===== config.mk =====
export PLATFORM = ihp-sg13g2
export DESIGN_NAME = lht_access_scheduler_flat
export DESIGN_NICKNAME = d
export VERILOG_FILES = /design/src/rtl/lht_access_scheduler_if.sv /design/src/rtl/lht_access_scheduler.sv /design/src/flat_wrapper.sv
export SDC_FILE = /design/constraint.sdc
export NUM_CORES = 1
export LEC_CHECK = 0
export ABC_CLOCK_PERIOD_IN_PS = 1270
export BUFFER_PORTS_ARGS = -buffer_cell sg13g2_buf_4
export CORE_AREA = 18 18 141 144
export CTS_BUF_LIST = sg13g2_buf_4 sg13g2_buf_8 sg13g2_buf_16
export DETAILED_ROUTE_END_ITERATION = 16
export DIE_AREA = 0 0 159 162
export PLACE_DENSITY = 0.77
export SYNTH_ARGS = -nofsm -noshare
export SYNTH_HDL_FRONTEND = slang
export SYNTH_SLANG_ARGS = --single-unit

===== constraint.sdc =====
create_clock -name clk -period 1.27 [get_ports clk]
set_clock_uncertainty 0.05 [all_clocks]
set_input_delay 0.3175 -clock clk [delete_from_list [all_inputs] [get_ports clk]]
set_output_delay 0.3175 -clock clk [all_outputs]
set_load 0.02 [all_outputs]

===== src/rtl/lht_access_scheduler_if.sv =====
// Bundle of lookup, update and RAM-side signals for the LHT access scheduler.
// slave is the scheduler's view; master is the surrounding pipeline/RAM view.
interface lht_access_scheduler_if #(
    parameter int IDX_W  = 10,
    parameter int HIST_W = 10,
    parameter int QDEPTH = 4
);
    localparam int CNT_W = $clog2(QDEPTH) + 1;

    logic              lk_valid;
    logic [31:0]       lk_pc;
    logic              lk_ready;
    logic              lk_hist_valid;
    logic [HIST_W-1:0] lk_hist;
    logic              up_valid;
    logic [31:0]       up_pc;
    logic              up_taken;
    logic              up_ready;
    logic [CNT_W-1:0]  q_count;
    logic              init_busy;
    logic              mem_en;
    logic              mem_we;
    logic [IDX_W-1:0]  mem_addr;
    logic [HIST_W-1:0] mem_wdata;
    logic [HIST_W-1:0] mem_rdata;

    modport slave (
        input  lk_valid, lk_pc, up_valid, up_pc, up_taken, mem_rdata,
        output lk_ready, lk_hist_valid, lk_hist, up_ready, q_count, init_busy,
               mem_en, mem_we, mem_addr, mem_wdata
    );

    modport master (
        output lk_valid, lk_pc, up_valid, up_pc, up_taken, mem_rdata,
        input  lk_ready, lk_hist_valid, lk_hist, up_ready, q_count, init_busy,
               mem_en, mem_we, mem_addr, mem_wdata
    );
endinterface


===== src/rtl/lht_access_scheduler.sv =====
// Local history table access scheduler: owns the single RAM port and
// interleaves the post-reset fill, fetch lookups and queued read-modify-write
// history updates, with a starvation bound on pending updates.
module lht_access_scheduler #(
    parameter int IDX_W      = 10,
    parameter int HIST_W     = 10,
    parameter int QDEPTH     = 4,
    parameter int STARVE_MAX = 3
) (
    input  logic                  clk,
    input  logic                  rst,
    lht_access_scheduler_if.slave bus
);
    localparam int PTR_W = $clog2(QDEPTH);
    localparam int CNT_W = PTR_W + 1;
    localparam int STV_W = (STARVE_MAX > 0) ? $clog2(STARVE_MAX + 1) : 1;
    localparam logic [CNT_W-1:0] QDEPTH_C     = CNT_W'(QDEPTH);
    localparam logic [STV_W-1:0] STARVE_MAX_C = STV_W'(STARVE_MAX);

    typedef enum logic [1:0] {ST_INIT, ST_RUN, ST_UPD_WR} state_t;

    state_t             state_q, state_d;
    logic [IDX_W-1:0]   sweep_q, sweep_d;
    logic [STV_W-1:0]   starve_q, starve_d;
    logic [PTR_W-1:0]   wr_ptr_q, rd_ptr_q;
    logic [CNT_W-1:0]   count_q;
    logic               lk_pend_q;
    logic [HIST_W-1:0]  lk_hold_q;
    logic [IDX_W-1:0]   fifo_idx_q [QDEPTH];
    logic               fifo_tkn_q [QDEPTH];

    logic               push, pop, accept, up_ready_c, lk_ready_c;
    logic               mem_en_c, mem_we_c;
    logic [IDX_W-1:0]   mem_addr_c;
    logic [HIST_W-1:0]  mem_wdata_c;
    logic [IDX_W-1:0]   head_idx;
    logic               head_tkn;

    // Only the table index bits of each PC and the shifted-out history bit matter.
    logic unused_bits;
    assign unused_bits = ^{bus.lk_pc[31:IDX_W+2], bus.lk_pc[1:0],
                           bus.up_pc[31:IDX_W+2], bus.up_pc[1:0],
                           bus.mem_rdata[HIST_W-1]};

    assign head_idx = fifo_idx_q[rd_ptr_q];
    assign head_tkn = fifo_tkn_q[rd_ptr_q];

    // Per-slot FIFO storage; slots are overwritten on push, emptiness is tracked by count.
    generate
        for (genvar gi = 0; gi < QDEPTH; gi++) begin : g_slot
            // Capture the update index and direction into this slot when it is the write target.
            always_ff @(posedge clk) begin
                if (push && (wr_ptr_q == PTR_W'(gi))) begin
                    fifo_idx_q[gi] <= bus.up_pc[IDX_W+1:2];
                    fifo_tkn_q[gi] <= bus.up_taken;
                end
            end
        end
    endgenerate

    // Arbitration, RAM command generation and next-state; reset masks every command at once.
    always_comb begin
        state_d     = state_q;
        sweep_d     = sweep_q;
        starve_d    = starve_q;
        pop         = 1'b0;
        accept      = 1'b0;
        lk_ready_c  = 1'b0;
        mem_en_c    = 1'b0;
        mem_we_c    = 1'b0;
        mem_addr_c  = '0;
        mem_wdata_c = '0;
        up_ready_c  = (state_q != ST_INIT) && (count_q < QDEPTH_C);
        case (state_q)
            ST_INIT: begin
                mem_en_c    = 1'b1;
                mem_we_c    = 1'b1;
                mem_addr_c  = sweep_q;
                mem_wdata_c = '1;
                sweep_d     = sweep_q + 1'b1;
                if (sweep_q == '1) state_d = ST_RUN;
            end
            ST_RUN: begin
                if ((count_q != '0) && (!bus.lk_valid || starve_q == STARVE_MAX_C)) begin
                    mem_en_c   = 1'b1;
                    mem_addr_c = head_idx;
                    starve_d   = '0;
                    state_d    = ST_UPD_WR;
                end else if (bus.lk_valid) begin
                    lk_ready_c = 1'b1;
                    accept     = 1'b1;
                    mem_en_c   = 1'b1;
                    mem_addr_c = bus.lk_pc[IDX_W+1:2];
                    if ((count_q != '0) && (starve_q != STARVE_MAX_C))
                        starve_d = starve_q + 1'b1;
                end
            end
            ST_UPD_WR: begin
                mem_en_c    = 1'b1;
                mem_we_c    = 1'b1;
                mem_addr_c  = head_idx;
                mem_wdata_c = {bus.mem_rdata[HIST_W-2:0], head_tkn};
                pop         = 1'b1;
                state_d     = ST_RUN;
            end
            default: state_d = ST_INIT;
        endcase
        push = bus.up_valid && up_ready_c;
        if (rst) begin
            push        = 1'b0;
            pop         = 1'b0;
            accept      = 1'b0;
            lk_ready_c  = 1'b0;
            up_ready_c  = 1'b0;
            mem_en_c    = 1'b0;
            mem_we_c    = 1'b0;
            mem_addr_c  = '0;
            mem_wdata_c = '0;
        end
    end

    // State, queue bookkeeping and lookup-return registers.
    always_ff @(posedge clk) begin
        if (rst) begin
            state_q   <= ST_INIT;
            sweep_q   <= '0;
            starve_q  <= '0;
            wr_ptr_q  <= '0;
            rd_ptr_q  <= '0;
            count_q   <= '0;
            lk_pend_q <= 1'b0;
            lk_hold_q <= '0;
        end else begin
            state_q   <= state_d;
            sweep_q   <= sweep_d;
            starve_q  <= starve_d;
            lk_pend_q <= accept;
            if (push) wr_ptr_q <= wr_ptr_q + 1'b1;
            if (pop)  rd_ptr_q <= rd_ptr_q + 1'b1;
            if (push && !pop)      count_q <= count_q + 1'b1;
            else if (pop && !push) count_q <= count_q - 1'b1;
            if (lk_pend_q) lk_hold_q <= bus.mem_rdata;
        end
    end

    assign bus.lk_ready      = lk_ready_c;
    assign bus.up_ready      = up_ready_c;
    assign bus.mem_en        = mem_en_c;
    assign bus.mem_we        = mem_we_c;
    assign bus.mem_addr      = mem_addr_c;
    assign bus.mem_wdata     = mem_wdata_c;
    assign bus.q_count       = rst ? '0 : count_q;
    assign bus.init_busy     = rst || (state_q == ST_INIT);
    assign bus.lk_hist_valid = lk_pend_q && !rst;
    assign bus.lk_hist       = rst ? '0 : (lk_pend_q ? bus.mem_rdata : lk_hold_q);
endmodule


===== src/flat_wrapper.sv =====
// flat-port wrapper written by rule: the top's interface ports become plain ports
module lht_access_scheduler_flat 
#(
    parameter int IDX_W      = 10,
    parameter int HIST_W     = 10,
    parameter int QDEPTH     = 4,
    parameter int STARVE_MAX = 3
)
  (clk, rst, bus_lk_valid, bus_lk_pc, bus_up_valid, bus_up_pc, bus_up_taken, bus_mem_rdata, bus_lk_ready, bus_lk_hist_valid, bus_lk_hist, bus_up_ready, bus_q_count, bus_init_busy, bus_mem_en, bus_mem_we, bus_mem_addr, bus_mem_wdata);
  lht_access_scheduler_if #(.IDX_W(IDX_W), .HIST_W(HIST_W), .QDEPTH(QDEPTH)) bus_i ();
  input  logic clk;
  input  logic rst;
  input wire logic [$bits(bus_i.lk_valid)-1:0] bus_lk_valid;
  input wire logic [$bits(bus_i.lk_pc)-1:0] bus_lk_pc;
  input wire logic [$bits(bus_i.up_valid)-1:0] bus_up_valid;
  input wire logic [$bits(bus_i.up_pc)-1:0] bus_up_pc;
  input wire logic [$bits(bus_i.up_taken)-1:0] bus_up_taken;
  input wire logic [$bits(bus_i.mem_rdata)-1:0] bus_mem_rdata;
  output wire logic [$bits(bus_i.lk_ready)-1:0] bus_lk_ready;
  output wire logic [$bits(bus_i.lk_hist_valid)-1:0] bus_lk_hist_valid;
  output wire logic [$bits(bus_i.lk_hist)-1:0] bus_lk_hist;
  output wire logic [$bits(bus_i.up_ready)-1:0] bus_up_ready;
  output wire logic [$bits(bus_i.q_count)-1:0] bus_q_count;
  output wire logic [$bits(bus_i.init_busy)-1:0] bus_init_busy;
  output wire logic [$bits(bus_i.mem_en)-1:0] bus_mem_en;
  output wire logic [$bits(bus_i.mem_we)-1:0] bus_mem_we;
  output wire logic [$bits(bus_i.mem_addr)-1:0] bus_mem_addr;
  output wire logic [$bits(bus_i.mem_wdata)-1:0] bus_mem_wdata;
  assign bus_i.lk_valid = bus_lk_valid;
  assign bus_i.lk_pc = bus_lk_pc;
  assign bus_i.up_valid = bus_up_valid;
  assign bus_i.up_pc = bus_up_pc;
  assign bus_i.up_taken = bus_up_taken;
  assign bus_i.mem_rdata = bus_mem_rdata;
  assign bus_lk_ready = bus_i.lk_ready;
  assign bus_lk_hist_valid = bus_i.lk_hist_valid;
  assign bus_lk_hist = bus_i.lk_hist;
  assign bus_up_ready = bus_i.up_ready;
  assign bus_q_count = bus_i.q_count;
  assign bus_init_busy = bus_i.init_busy;
  assign bus_mem_en = bus_i.mem_en;
  assign bus_mem_we = bus_i.mem_we;
  assign bus_mem_addr = bus_i.mem_addr;
  assign bus_mem_wdata = bus_i.mem_wdata;
  lht_access_scheduler #(.IDX_W(IDX_W), .HIST_W(HIST_W), .QDEPTH(QDEPTH), .STARVE_MAX(STARVE_MAX)) u_core (.clk(clk), .rst(rst), .bus(bus_i));
endmodule

Word-level counts from Yosys, hierarchy flattened:

Memories as Yosys holds them, arrays and structs flattened. A register that Yosys moved wholly into a read port is not among the register bits.
Cells that the tools add are included.

* memories: 2
* output and inout bits: 39
* input bits: 79
* RAM bits: 44
* bits in registers: 32
* word-level logic and storage cells: 120

Memory list
* u_core.fifo_idx_q: words 4, width 10, read ports 1, clocked after Yosys merged registers in 1, write ports 1, RTL line lht_access_scheduler.sv:29 `logic [IDX_W-1:0] fifo_idx_q [QDEPTH];`
* u_core.fifo_tkn_q: words 4, width 1, read ports 1, clocked after Yosys merged registers in 1, write ports 1, RTL line lht_access_scheduler.sv:30 `logic fifo_tkn_q [QDEPTH];`

* add/subtract/negate cells: 6
* muxes and demuxes: 60
* reductions and logical operators: 33
* equality and inequality tests: 10
* magnitude comparators: 1

Operators with widths (count)
* 2-to-1 mux 10 bit: 9
* 2-to-1 mux 2 bit: 15
* one-hot mux 10 bit (3 select lines): 1
* OR reduction 10 bit: 3
* 2-to-1 mux 1 bit: 29
* one-hot mux 10 bit (2 select lines): 1
* logical AND 1 bit: 11
* adder 10 x 1 -> 10 bit (second input constant): 1
* equality test 10 bit (second input constant): 1
* 2-to-1 mux 3 bit: 3
* equality test 2 bit (second input constant): 4
* nonzero test 2 bit: 4
* adder 2 x 1 -> 2 bit (second input constant): 3
* one-hot mux 2 bit (3 select lines): 1
* equality test 2 x 1 -> 1 bit (second input constant): 2
* zero test 1 bit: 4
* zero test 2 bit: 2
* inequality test 2 x 1 -> 1 bit (second input constant): 2
* adder 3 x 1 -> 3 bit (second input constant): 1
* less-than comparator 3 bit (second input constant): 1
* AND reduction 3 bit: 1
* nonzero test 3 bit: 1
* OR reduction 1 bit: 3
* subtractor 3 x 1 -> 3 bit (second input constant): 1
* other kinds (5): 6

Depth between registers and ports, before layout:

Gate-level depths: netlist of run 1.

* word-level depth: 11
* depth in mapped cells: 7
* mapped depth without buffers: 5

Worst setup path after synthesis of run 1:

No wires, ideal clock.

* kind: register to output
* start: register (tool-made name)
* end: output port bus_mem_addr[1]
* data required time: 902 ps
* stages on the path, launching flop included: 5
* path slack: -180 ps
* arrival: 1082 ps
* path buffers: 1
* cells stage by stage: dfrbpq_1 -> buf_1 -> mux4_1 -> a22oi_1 -> a21oi_1

RTL lines
* end: declaration: RTL line flat_wrapper.sv:27 `output wire logic [$bits(bus_i.mem_addr)-1:0] bus_mem_addr;`

Worst setup path after layout of run 1:

* start: register u_core.state_q[1]
* end: output port bus_mem_addr[9]

* longest elaborated chain between the ends: 3
* elaborated cells on any way between the ends: 5
* those cells by class: eq/ne: 2; mux: 2; reduce/logical: 1

RTL lines
* start: declaration: RTL line lht_access_scheduler.sv:22 `state_t state_q, state_d;`
* start signal: assignment: RTL line lht_access_scheduler.sv:134 `state_q <= state_d;`
* equality test 2 bit, or another cell as far along: RTL line lht_access_scheduler.sv:74 `case (state_q)`
* one-hot mux 10 bit (3 select lines) (*): RTL line lht_access_scheduler.sv:74
* 2-to-1 mux 10 bit (*): RTL line lht_access_scheduler.sv:109 `if (rst) begin`

Every way passes the cells marked *; elsewhere a longest branch is shown, timed or not.

==> flow_summary.ini, run 1 <==
[status]
status = finished, violations left
violations = max-fanout violations, negative setup slack

[worst_setup_path]
critPathTopFamily = buffers and inverters
cp.buffers_inverters = 3
crit_slowest_cell = dfrbpq_1
cp.required_ns = 0.90
cp_max_fo = 3
arrival_ns = 1.43
cp-end-kind = output port
start_kind = register
worstSetupPathType = reg2out
timing.rr.start = u_core.state_q[1]
slowest_delay_ns = 0.17
worstSetupStartpoint = u_core.state_q[1]
crit_chain = nand2b_2, buf_1, nor3_2, buf_2, a22oi_1, a21oi_1, buf_4

[grt]
grt_pass1_vias = 3593
overflow = 0
antenna_found_initial = 0
grt_usage_pct = 8.381
grt_start_max_net_pins = 17
grt_pass1_wl_um = 24420

[cts]
clk_latency_ns = 0.46
cts_buffer_depth = 2
cts.clk_slew.worst_paths_ns = 0.04
root_buffer = buf_4
htree_levels = 4
clkSinkCount = 78
numCtsBuffers = 17
tritoncts = built

[sta]
timing.final.hold_violations = 0
finalCritPeriodShare_pct = 141.9
fin_ws_ns = -0.5323
max_freq_mhz = 554.8
setup_viol = 88
report.final.slew_viol_count = 0
tightest_slew_ns = 0.3327
fin_crit_ns = 1.802
drv_fanout = 1
rsz0062_at_grt = yes
slew_headroom_pct = 86.73

[placed_design]
gp_congestion = 0.5623
place_area_um2 = 9099
port_buffers = 73
dp_hpwl_um = 10760

[finish]
final_nets = 696
fillerInstances = 601
diodes = 0
drive_above_1_share_pct = 33.23
fin_area_um2 = 11180
utilization_pct = 73.20
area_delta_synth_final_pct = 58.60

[die]
core_area_um2 = 15270
tapCellCount = 0
num_rows = 33
initial_core_util_pct = 46.16
die-area_um2 = 25760
die_x_um = 159
die-height_um = 162
ios = 118

[hold_path]
min_path_type = in2reg
hold_path.startpoint = bus_mem_rdata[0]

[routing]
num_vias = 3475
ant_nets = 0
wire_per_inst_um = 26.58
drc = 0
dr.pass1.iters = 4
dr.first_iter.drc_count = 213
wl_um = 16400
vias_per_cell = 5.632

[power]
p_leak_uw = 0.3742
power.density_nw_per_um2 = 580.0
power.total_uw = 6482
peakVddDrop_v = 0.008141

[synth]
synth_area_um2 = 7047
synth_ff_type = dfrbpq_1
synth-seq-area-share_pct = 54.23
synth-seq-cells = 78
synth_warnings = 1
avgSynthCellArea_um2 = 20.25
ys_types = 30
syn-instance-count = 348

[flow_run]
cap_viol_max_count = 0
report_power, final:
group          internal (uW)  total (uW)  switching, uW
Sequential              3380        3400           20.1
Combinational            185         343            157
Clock                   1930        2740            805
worst reg2reg max path: stages (launching register included):
cell	delay [ns]
dfrbpq_1	0.18
buf_1	0.09
buf_8	0.10
nor2_2	0.04
buf_2	0.08
buf_1	0.07
nor4_2	0.10
buf_2	0.15
inv_1	0.05
nor3_2	0.17
buf_8	0.14
mux2_1	0.16
final cells by class:
cell class                      instances  area, um2  share of cell area (%)
Timing Repair Buffer                  194       2752                   24.63
Sequential cell                        78       3834                   34.30
Inverter                               22      137.9                   1.234
Clock buffer                           17      740.3                   6.623
Tie cell                               78      566.1                   5.065
Multi-Input combinational cell        226       3135                   28.05
Clock inverter                          2      10.89                 0.09740
metrics by stage:
stage                     TNS, ns  cells  worst slack [ns]  hold WS (ns)
final                      -20.67    617           -0.5323       0.03998
after CTS                  -17.87    616           -0.5394      0.002873
after floorplan            -1.113    425          -0.04350        0.2368
after global placement     -1.815    541           -0.1544        0.2499
after detailed placement   -2.256    541           -0.1843        0.2515
after global routing       -28.09    617           -0.6371       0.01999
cell usage in the layout, fill, tap and decap left out, types with 4 or more instances in the layout:
| cell type | netlist | layout |
|---|---|---|
| a22oi_1 | 16 | 16 |
| xnor2_1 | 11 | 11 |
| tiehi | 1 | 78 |
| nor3_2 | 1 | 4 |
| nor2_1 | 22 | 18 |
| a21oi_2 | 0 | 30 |
| nand2_1 | 20 | 15 |
| a21oi_1 | 40 | 10 |
| nand2b_1 | 14 | 12 |
| buf_16 | 0 | 16 |
| nand4_1 | 4 | 4 |
| nor2_2 | 1 | 5 |
| inv_1 | 22 | 20 |
| dfrbpq_2 | 0 | 7 |
| buf_4 | 4 | 45 |
| buf_1 | 15 | 61 |
| dlygate4sd3_1 | 0 | 11 |
| or2_1 | 6 | 5 |
| buf_2 | 0 | 24 |
| nor2b_2 | 0 | 5 |
| buf_8 | 2 | 54 |
| mux2_1 | 46 | 46 |
| nand2_2 | 1 | 6 |
| dfrbpq_1 | 78 | 71 |
| mux4_1 | 11 | 11 |
repair_timing:
item	4_1_cts	5_1_grt
hold buffers	8	3
resized for setup	70	66
pin swaps	18	15
endpoints found under the hold margin	20	7
setup buffers	48	21
setup endpoints to repair	65	97
kinds of logic (layout without fill, tap and decap cells):
logic type | Yosys count | count (layout) | synth area share [%]
simple gates | 93 | 93 | 11.61
flops | 78 | 78 | 54.23
buf+inv | 43 | 235 | 4.738
xor+xnor | 14 | 14 | 2.884
mux | 57 | 57 | 17.79
compound gates | 62 | 62 | 8.643
other cells | 1 | 78 | 0.1030
Yosys cell counts, drive strengths merged (3+ instances only):
cell type,count,area (um2)
a21oi,40,362.9
a22oi,16,173.6
and4,3,43.55
buf,21,214.1
dfrbpq,78,3821
inv,22,119.8
mux2,46,834.6
mux4,11,419.1
nand2,21,156.0
nand2b,14,127.0
nand3,3,27.22
nand4,4,43.55
nor2,23,170.6
nor2b,8,72.58
nor3,7,70.76
or2,6,54.43
xnor2,11,159.7
xor2,3,43.55
sequential cells by signal (all words and copies together) (netlist names), named ones only:
name / count
u_core.lk_hold_q: 10
u_core.wr_ptr_q: 2
u_core.fifo_tkn_q: 4
u_core.count_q: 3
u_core.lk_pend_q: 1
u_core.fifo_idx_q: 40
u_core.starve_q: 2
u_core.rd_ptr_q: 2
u_core.sweep_q: 10
u_core.state_q: 2
final timing paths:
| check | to | slack [ns] | cells past startpoint |
|---|---|---|---|
| hold reg to reg | u_core.state_q[0] | 0.26 | 2 |
| setup / recovery | bus_mem_addr[9] | -0.53 | 7 |
| hold / removal | u_core.lk_hold_q[0] | 0.04 | 3 |
| setup reg to reg | u_core.fifo_idx_q[0][2] | -0.24 | 11 |
layer usage:
layer / vias to the layer above / wire (um) / GRT usage, %
Metal3: 109 / 6287 / 11.79
Metal4: 2 / 743 / 0.1790
Metal5: - / 3 / 0
Metal1: 1748 / - / -
Metal2: 1616 / 9365 / 23.10
(Power assumes the default switching activity.)
==> run 2, diff against run 1 <==
--- a/config.mk
+++ b/config.mk
@@ -7,11 +7,14 @@
 export LEC_CHECK = 0
 export ABC_CLOCK_PERIOD_IN_PS = 1270
 export BUFFER_PORTS_ARGS = -buffer_cell sg13g2_buf_4
-export CORE_AREA = 18 18 141 144
+export CELL_PAD_IN_SITES_DETAIL_PLACEMENT = 0
+export CELL_PAD_IN_SITES_GLOBAL_PLACEMENT = 2
+export CORE_AREA = 18 18 168 171
 export CTS_BUF_LIST = sg13g2_buf_4 sg13g2_buf_8 sg13g2_buf_16
 export DETAILED_ROUTE_END_ITERATION = 16
-export DIE_AREA = 0 0 159 162
-export PLACE_DENSITY = 0.77
+export DIE_AREA = 0 0 186 189
+export PLACE_DENSITY_LB_ADDON = 0.1
+export SETUP_SLACK_MARGIN = 0.5
 export SYNTH_ARGS = -nofsm -noshare
 export SYNTH_HDL_FRONTEND = slang
 export SYNTH_SLANG_ARGS = --single-unit
==> flow_summary.ini, run 2 (synthesized netlist as in run 1, its figures left out) <==
[status]
status = finished, violations left
violations = max-fanout violations, negative setup slack

[grt]
use_metal2_pct = 15.59
metal4_usage_pct = 0
grt_pass1_vias = 3349
antenna_found_initial = 0
overflow = 0
grt-busiest-layer = Metal2
metal3_usage_pct = 9.278
grt_usage_pct = 6.071
grt_pass1_wl_um = 23410
grt_start_max_net_pins = 17

[cts]
clk_latency_ns = 0.30
root_buffer = buf_8
numCtsBuffers = 17
cts.clk_slew.worst_paths_ns = 0.03
clkSinkCount = 78
tritoncts = built
ctsHoldBuffers = 0
htree_levels = 4
cts_buffer_depth = 2

[finish]
diodes = 0
reg.largest.list = u_core.fifo_idx_q (40), u_core.lk_hold_q (10), u_core.sweep_q (10)
regMostFlops = u_core.fifo_idx_q
multiInputGateArea_um2 = 3192
final_nets = 687
final_common_cell = tiehi
drive_above_1_share_pct = 37.96
utilization_pct = 50.66
final-seq-area_um2 = 3837
fillerInstances = 1270
area_delta_synth_final_pct = 62.77
largest_reg_flops = 40
final_cell_mix = tiehi, dfrbpq_1, buf_8, buf_1, mux2_1
fin_area_um2 = 11470

[routing]
drc = 0
wire_per_inst_um = 24.59
ant_nets = 0
num_vias = 3108
vias_per_cell = 5.021
wl_um = 15220
dr.pass1.iters = 4
dr.first_iter.drc_count = 143

[power]
comb_power_share_pct = 5.0
p_sw_uw = 1035
p_sw_share_pct = 15.87
peakVddDrop_v = 0.01598
p_leak_uw = 0.8030
clkPwrFrac_pct = 42.7
internal_power_uw = 5485
power.total_uw = 6521
p_seq_share_pct = 52.3
power.density_nw_per_um2 = 568.5

[hold_path]
hold_end = u_core.lk_hold_q[9]
worstHoldPathCells = 3
hold_path.startpoint = bus_mem_rdata[9]
min_path_type = in2reg

[die]
ios = 118
die_x_um = 186
initial_core_util_pct = 31.12
core_area_um2 = 22640
num_rows = 40
die-area_um2 = 35150
tapCellCount = 0
die-height_um = 189

[worst_setup_path]
timing.rr.start = u_core.state_q[0]
cp-end-kind = output port
arrival_ns = 1.29
cp.required_ns = 0.90
ff2ff_path_depth = 11
rrSetupSlack_ns = -0.24
reg2reg_to = u_core.fifo_idx_q[1][8]
cp_max_fo = 5
start_kind = register
worstSetupPathType = reg2out

[sta]
fin_ws_ns = -0.3851
report.final.slew_viol_count = 0
timing.final.hold_violations = 0
setup_viol = 81
max_freq_mhz = 604.2
finalSetupTns_ns = -15.12
slew_headroom_pct = 91.68
fin_crit_ns = 1.655
finalCritPeriodShare_pct = 130.3
tightest_slew_ns = 0.2086
drv_fanout = 1
rsz0062_at_grt = yes

[placed_design]
pre_cts_ws_ns = -0.2229
gp_congestion = 0.4518
port_buffers = 73
dp_hpwl_um = 11400
place_area_um2 = 9404

[flow_run]
cap_viol_max_count = 0
[run 2: cell count changes in the layout (fill, tap and decap cells not counted), sizes merged]
| cell | delta |
|---|---|
| inv | +11 |
| dlygate4sd3 | -11 |
| buf | +2 |
[run 2: area by class of cell]
type | count | area share [%]
clock buffer | 17 | 6.533
multi-input combinational | 226 | 27.82
inverter | 22 | 1.329
tie | 78 | 4.935
timing repair buffer | 185 | 25.31
clock inverter | 13 | 0.6169
sequential | 78 | 33.45
[run 2: metal layers]
metal	part of all wire (%)	vias up	routed length, um
Metal1	-	1743	-
Metal2	58	1347	8834
Metal3	41	18	6289
Metal4	0.63	0	96
Metal5	0	-	0
[run 2: power groups by stage]
stage / logic (uW) / clock network (uW) / registers [uW]
final: 324 / 2780 / 3410
after global routing: 355 / 2950 / 3420
after CTS: 324 / 2840 / 3410
after detailed placement: 293 / 0 / 3440
after global placement: 292 / 0 / 3440
after floorplan: 181 / 0 / 3430
[run 2: what timing repair did]
action | CTS | global route
gates resized for setup | 109 | 28
hold endpoints to repair | 0 | 0
endpoints found under the setup margin | 111 | 115
setup buffers | 30 | 12
pin swaps | 31 | 21
cloned | 0 | 0
[run 2: through the flow]
| stage | hold slack, ns | instances |
|---|---|---|
| global placement | 0.2517 | 547 |
| floorplan | 0.2317 | 425 |
| CTS | 0.1405 | 607 |
| global route | 0.1363 | 619 |
| finish | 0.1694 | 619 |
| detailed placement | 0.2550 | 547 |
[run 2: worst max-delay path: stages (launching register included)]
cell and delay [ns]:
dfrbpq_2 0.19, nand2b_1 0.12, buf_1 0.11, nor3_2 0.14, buf_2 0.14, a22oi_1 0.09, a21oi_2 0.10, buf_8 0.09
[run 2: how the worst max path moves through the flow]
stage | start | to | slack (ns) | cells past startpoint
6_report | u_core.state_q[1] | bus_mem_addr[1] | -0.39 | 7
3_5_place_dp | bus_lk_valid | bus_mem_addr[1] | -0.22 | 8
2_1_floorplan | bus_up_valid | u_core.fifo_idx_q[0][0] | -0.04 | 6
4_1_cts | u_core.count_q[2] | bus_mem_addr[1] | -0.40 | 8
5_1_grt | u_core.state_q[1] | bus_mem_addr[1] | -0.50 | 7
3_3_place_gp | bus_lk_valid | bus_mem_addr[1] | -0.21 | 8
==> run 3, diff against run 2 <==
--- a/config.mk
+++ b/config.mk
@@ -8,11 +8,12 @@
 export ABC_CLOCK_PERIOD_IN_PS = 1270
 export BUFFER_PORTS_ARGS = -buffer_cell sg13g2_buf_4
 export CELL_PAD_IN_SITES_DETAIL_PLACEMENT = 0
-export CELL_PAD_IN_SITES_GLOBAL_PLACEMENT = 2
-export CORE_AREA = 18 18 168 171
+export CELL_PAD_IN_SITES_GLOBAL_PLACEMENT = 1
+export CORE_AREA = 18 18 154 157
 export CTS_BUF_LIST = sg13g2_buf_4 sg13g2_buf_8 sg13g2_buf_16
+export CTS_CLUSTER_SIZE = 5
 export DETAILED_ROUTE_END_ITERATION = 16
-export DIE_AREA = 0 0 186 189
+export DIE_AREA = 0 0 172 175
 export PLACE_DENSITY_LB_ADDON = 0.1
 export SETUP_SLACK_MARGIN = 0.5
 export SYNTH_ARGS = -nofsm -noshare
==> flow_summary.ini, run 3 (synthesized netlist as in run 1, its figures left out) <==
[finish]
regMostFlops = u_core.fifo_idx_q
largest_reg_flops = 40
final_common_cell = tiehi
drive_above_1_share_pct = 37.38
area_delta_synth_final_pct = 67.66
reg.largest.list = u_core.fifo_idx_q (40), u_core.lk_hold_q (10), u_core.sweep_q (10)
final_cell_mix = tiehi, dfrbpq_1, buf_8, buf_1, mux2_1
final_nets = 694
fin_area_um2 = 11820
diodes = 0
multiInputGateArea_um2 = 3186
final-seq-area_um2 = 3837
fillerInstances = 884

[sta]
max_freq_mhz = 525.2
report.final.slew_viol_count = 0
timing.final.hold_violations = 0
fin_ws_ns = -0.6341
drv_fanout = 1
slew_headroom_pct = 86.76
fin_crit_ns = 1.904
finalCritPeriodShare_pct = 149.9
rsz0062_at_grt = yes
finalSetupTns_ns = -16.23
tightest_slew_ns = 0.3321
holdWs_ns = 0.01886
setup_viol = 86

[worst_setup_path]
cp.buffers_inverters = 3
arrival_ns = 1.54
crit_slowest_cell = dfrbpq_2
cp_max_fo = 4
cp-end-kind = output port
critPathTopFamily = simple AND/OR/NAND/NOR gates
cp.required_ns = 0.90
crit_chain = buf_8, nor3_2, nor2_2, nor3_2, buf_1, a22oi_1, a21oi_2, buf_8
slowest_delay_ns = 0.19
worstSetupPathType = reg2out
start_kind = register

[die]
tapCellCount = 0
die_x_um = 172
die-height_um = 175
ios = 118
core_area_um2 = 18420
num_rows = 36
die-area_um2 = 30100
initial_core_util_pct = 38.26

[flow_run]
cap_viol_max_count = 0

[grt]
grt_usage_pct = 6.674
antenna_found_initial = 0
grt_start_max_net_pins = 17
grt_pass1_vias = 3311
grt_pass1_wl_um = 22630
overflow = 0

[power]
power.total_uw = 6544
p_sw_uw = 1008
comb_power_share_pct = 5.3
p_sw_share_pct = 15.40
clkPwrFrac_pct = 42.7
peakVddDrop_v = 0.004931
p_seq_share_pct = 52.0
internal_power_uw = 5536
p_leak_uw = 0.5348
power.density_nw_per_um2 = 553.9

[placed_design]
dp_hpwl_um = 10830
place_area_um2 = 9498
port_buffers = 73
gp_congestion = 0.4622

[cts]
cts.clk_slew.worst_paths_ns = 0.04
tritoncts = built
htree_levels = 4
clkSinkCount = 78
clk_latency_ns = 0.46
root_buffer = buf_4
cts_buffer_depth = 2
numCtsBuffers = 17

[status]
status = finished, violations left
violations = max-fanout violations, negative setup slack

[routing]
wire_per_inst_um = 23.40
vias_per_cell = 5.102
dr.first_iter.drc_count = 104
drc = 0
dr.pass1.iters = 4
num_vias = 3194
wl_um = 14650
ant_nets = 0

[hold_path]
min_path_type = in2reg
[run 3: cell count changes in the layout (fill, tap and decap cells not counted), sizes merged]
cell	delta
buf	-4
dlygate4sd3	+11
[run 3: through the flow]
stage / util, % / setup slack [ns] / instances
6_report: 64.15 / -0.6341 / 626
5_1_grt: 64.15 / -0.7256 / 626
4_1_cts: 60.24 / -0.5877 / 601
3_3_place_gp: 51.57 / -0.2720 / 551
2_1_floorplan: - / -0.03964 / 425
3_5_place_dp: 51.57 / -0.2786 / 551
[run 3: final cells by class]
class	instances	area share [%]
flip-flops and latches	78	32.48
repair buffers	192	27.61
multi-input cells	226	26.97
clock buffers	17	6.265
tie cells	78	4.791
inverters	22	1.290
clock inverters	13	0.5989
[run 3: worst reg2reg max path: cells and delay by family, from the launching register on]
| kind | cells | stage delay [ns] |
|---|---|---|
| buf+inv | 6 | 0.54 |
| mux | 1 | 0.16 |
| simple gates | 3 | 0.29 |
| flops | 1 | 0.20 |
[run 3: final timing paths]
check                          startpoint                      end  slack (ns)  cells after the start
hold / removal           bus_mem_rdata[4]      u_core.lk_hold_q[4]        0.02                      3
hold reg to reg   u_core.fifo_idx_q[2][9]  u_core.fifo_idx_q[2][9]        0.27                      1
setup / recovery        u_core.count_q[1]          bus_mem_addr[0]       -0.63                      8
setup reg to reg        u_core.state_q[0]  u_core.fifo_idx_q[0][1]       -0.09                     10
[run 3: layer usage]
| layer | vias up | track usage, % | wire length, um |
|---|---|---|---|
| Metal5 | - | 0 | 0 |
| Metal2 | 1410 | 17.90 | 8828 |
| Metal4 | 0 | 0 | 60 |
| Metal3 | 22 | 9.600 | 5758 |
| Metal1 | 1762 | - | - |
[run 3: power groups by stage]
stage | Combinational (uW) | Clock (uW) | Sequential (uW)
floorplan | 181 | 0 | 3430
global placement | 291 | 0 | 3440
detailed placement | 294 | 0 | 3440
CTS | 329 | 2840 | 3400
global route | 377 | 2950 | 3410
finish | 346 | 2790 | 3410
[run 3: what timing repair did]
action                     4_1_cts  5_1_grt
setup endpoints to repair      114      115
hold buffers                     4        7
resized for setup               79       59
setup buffers                   16       18
pin swaps                       13       31
hold endpoints to repair        11       25
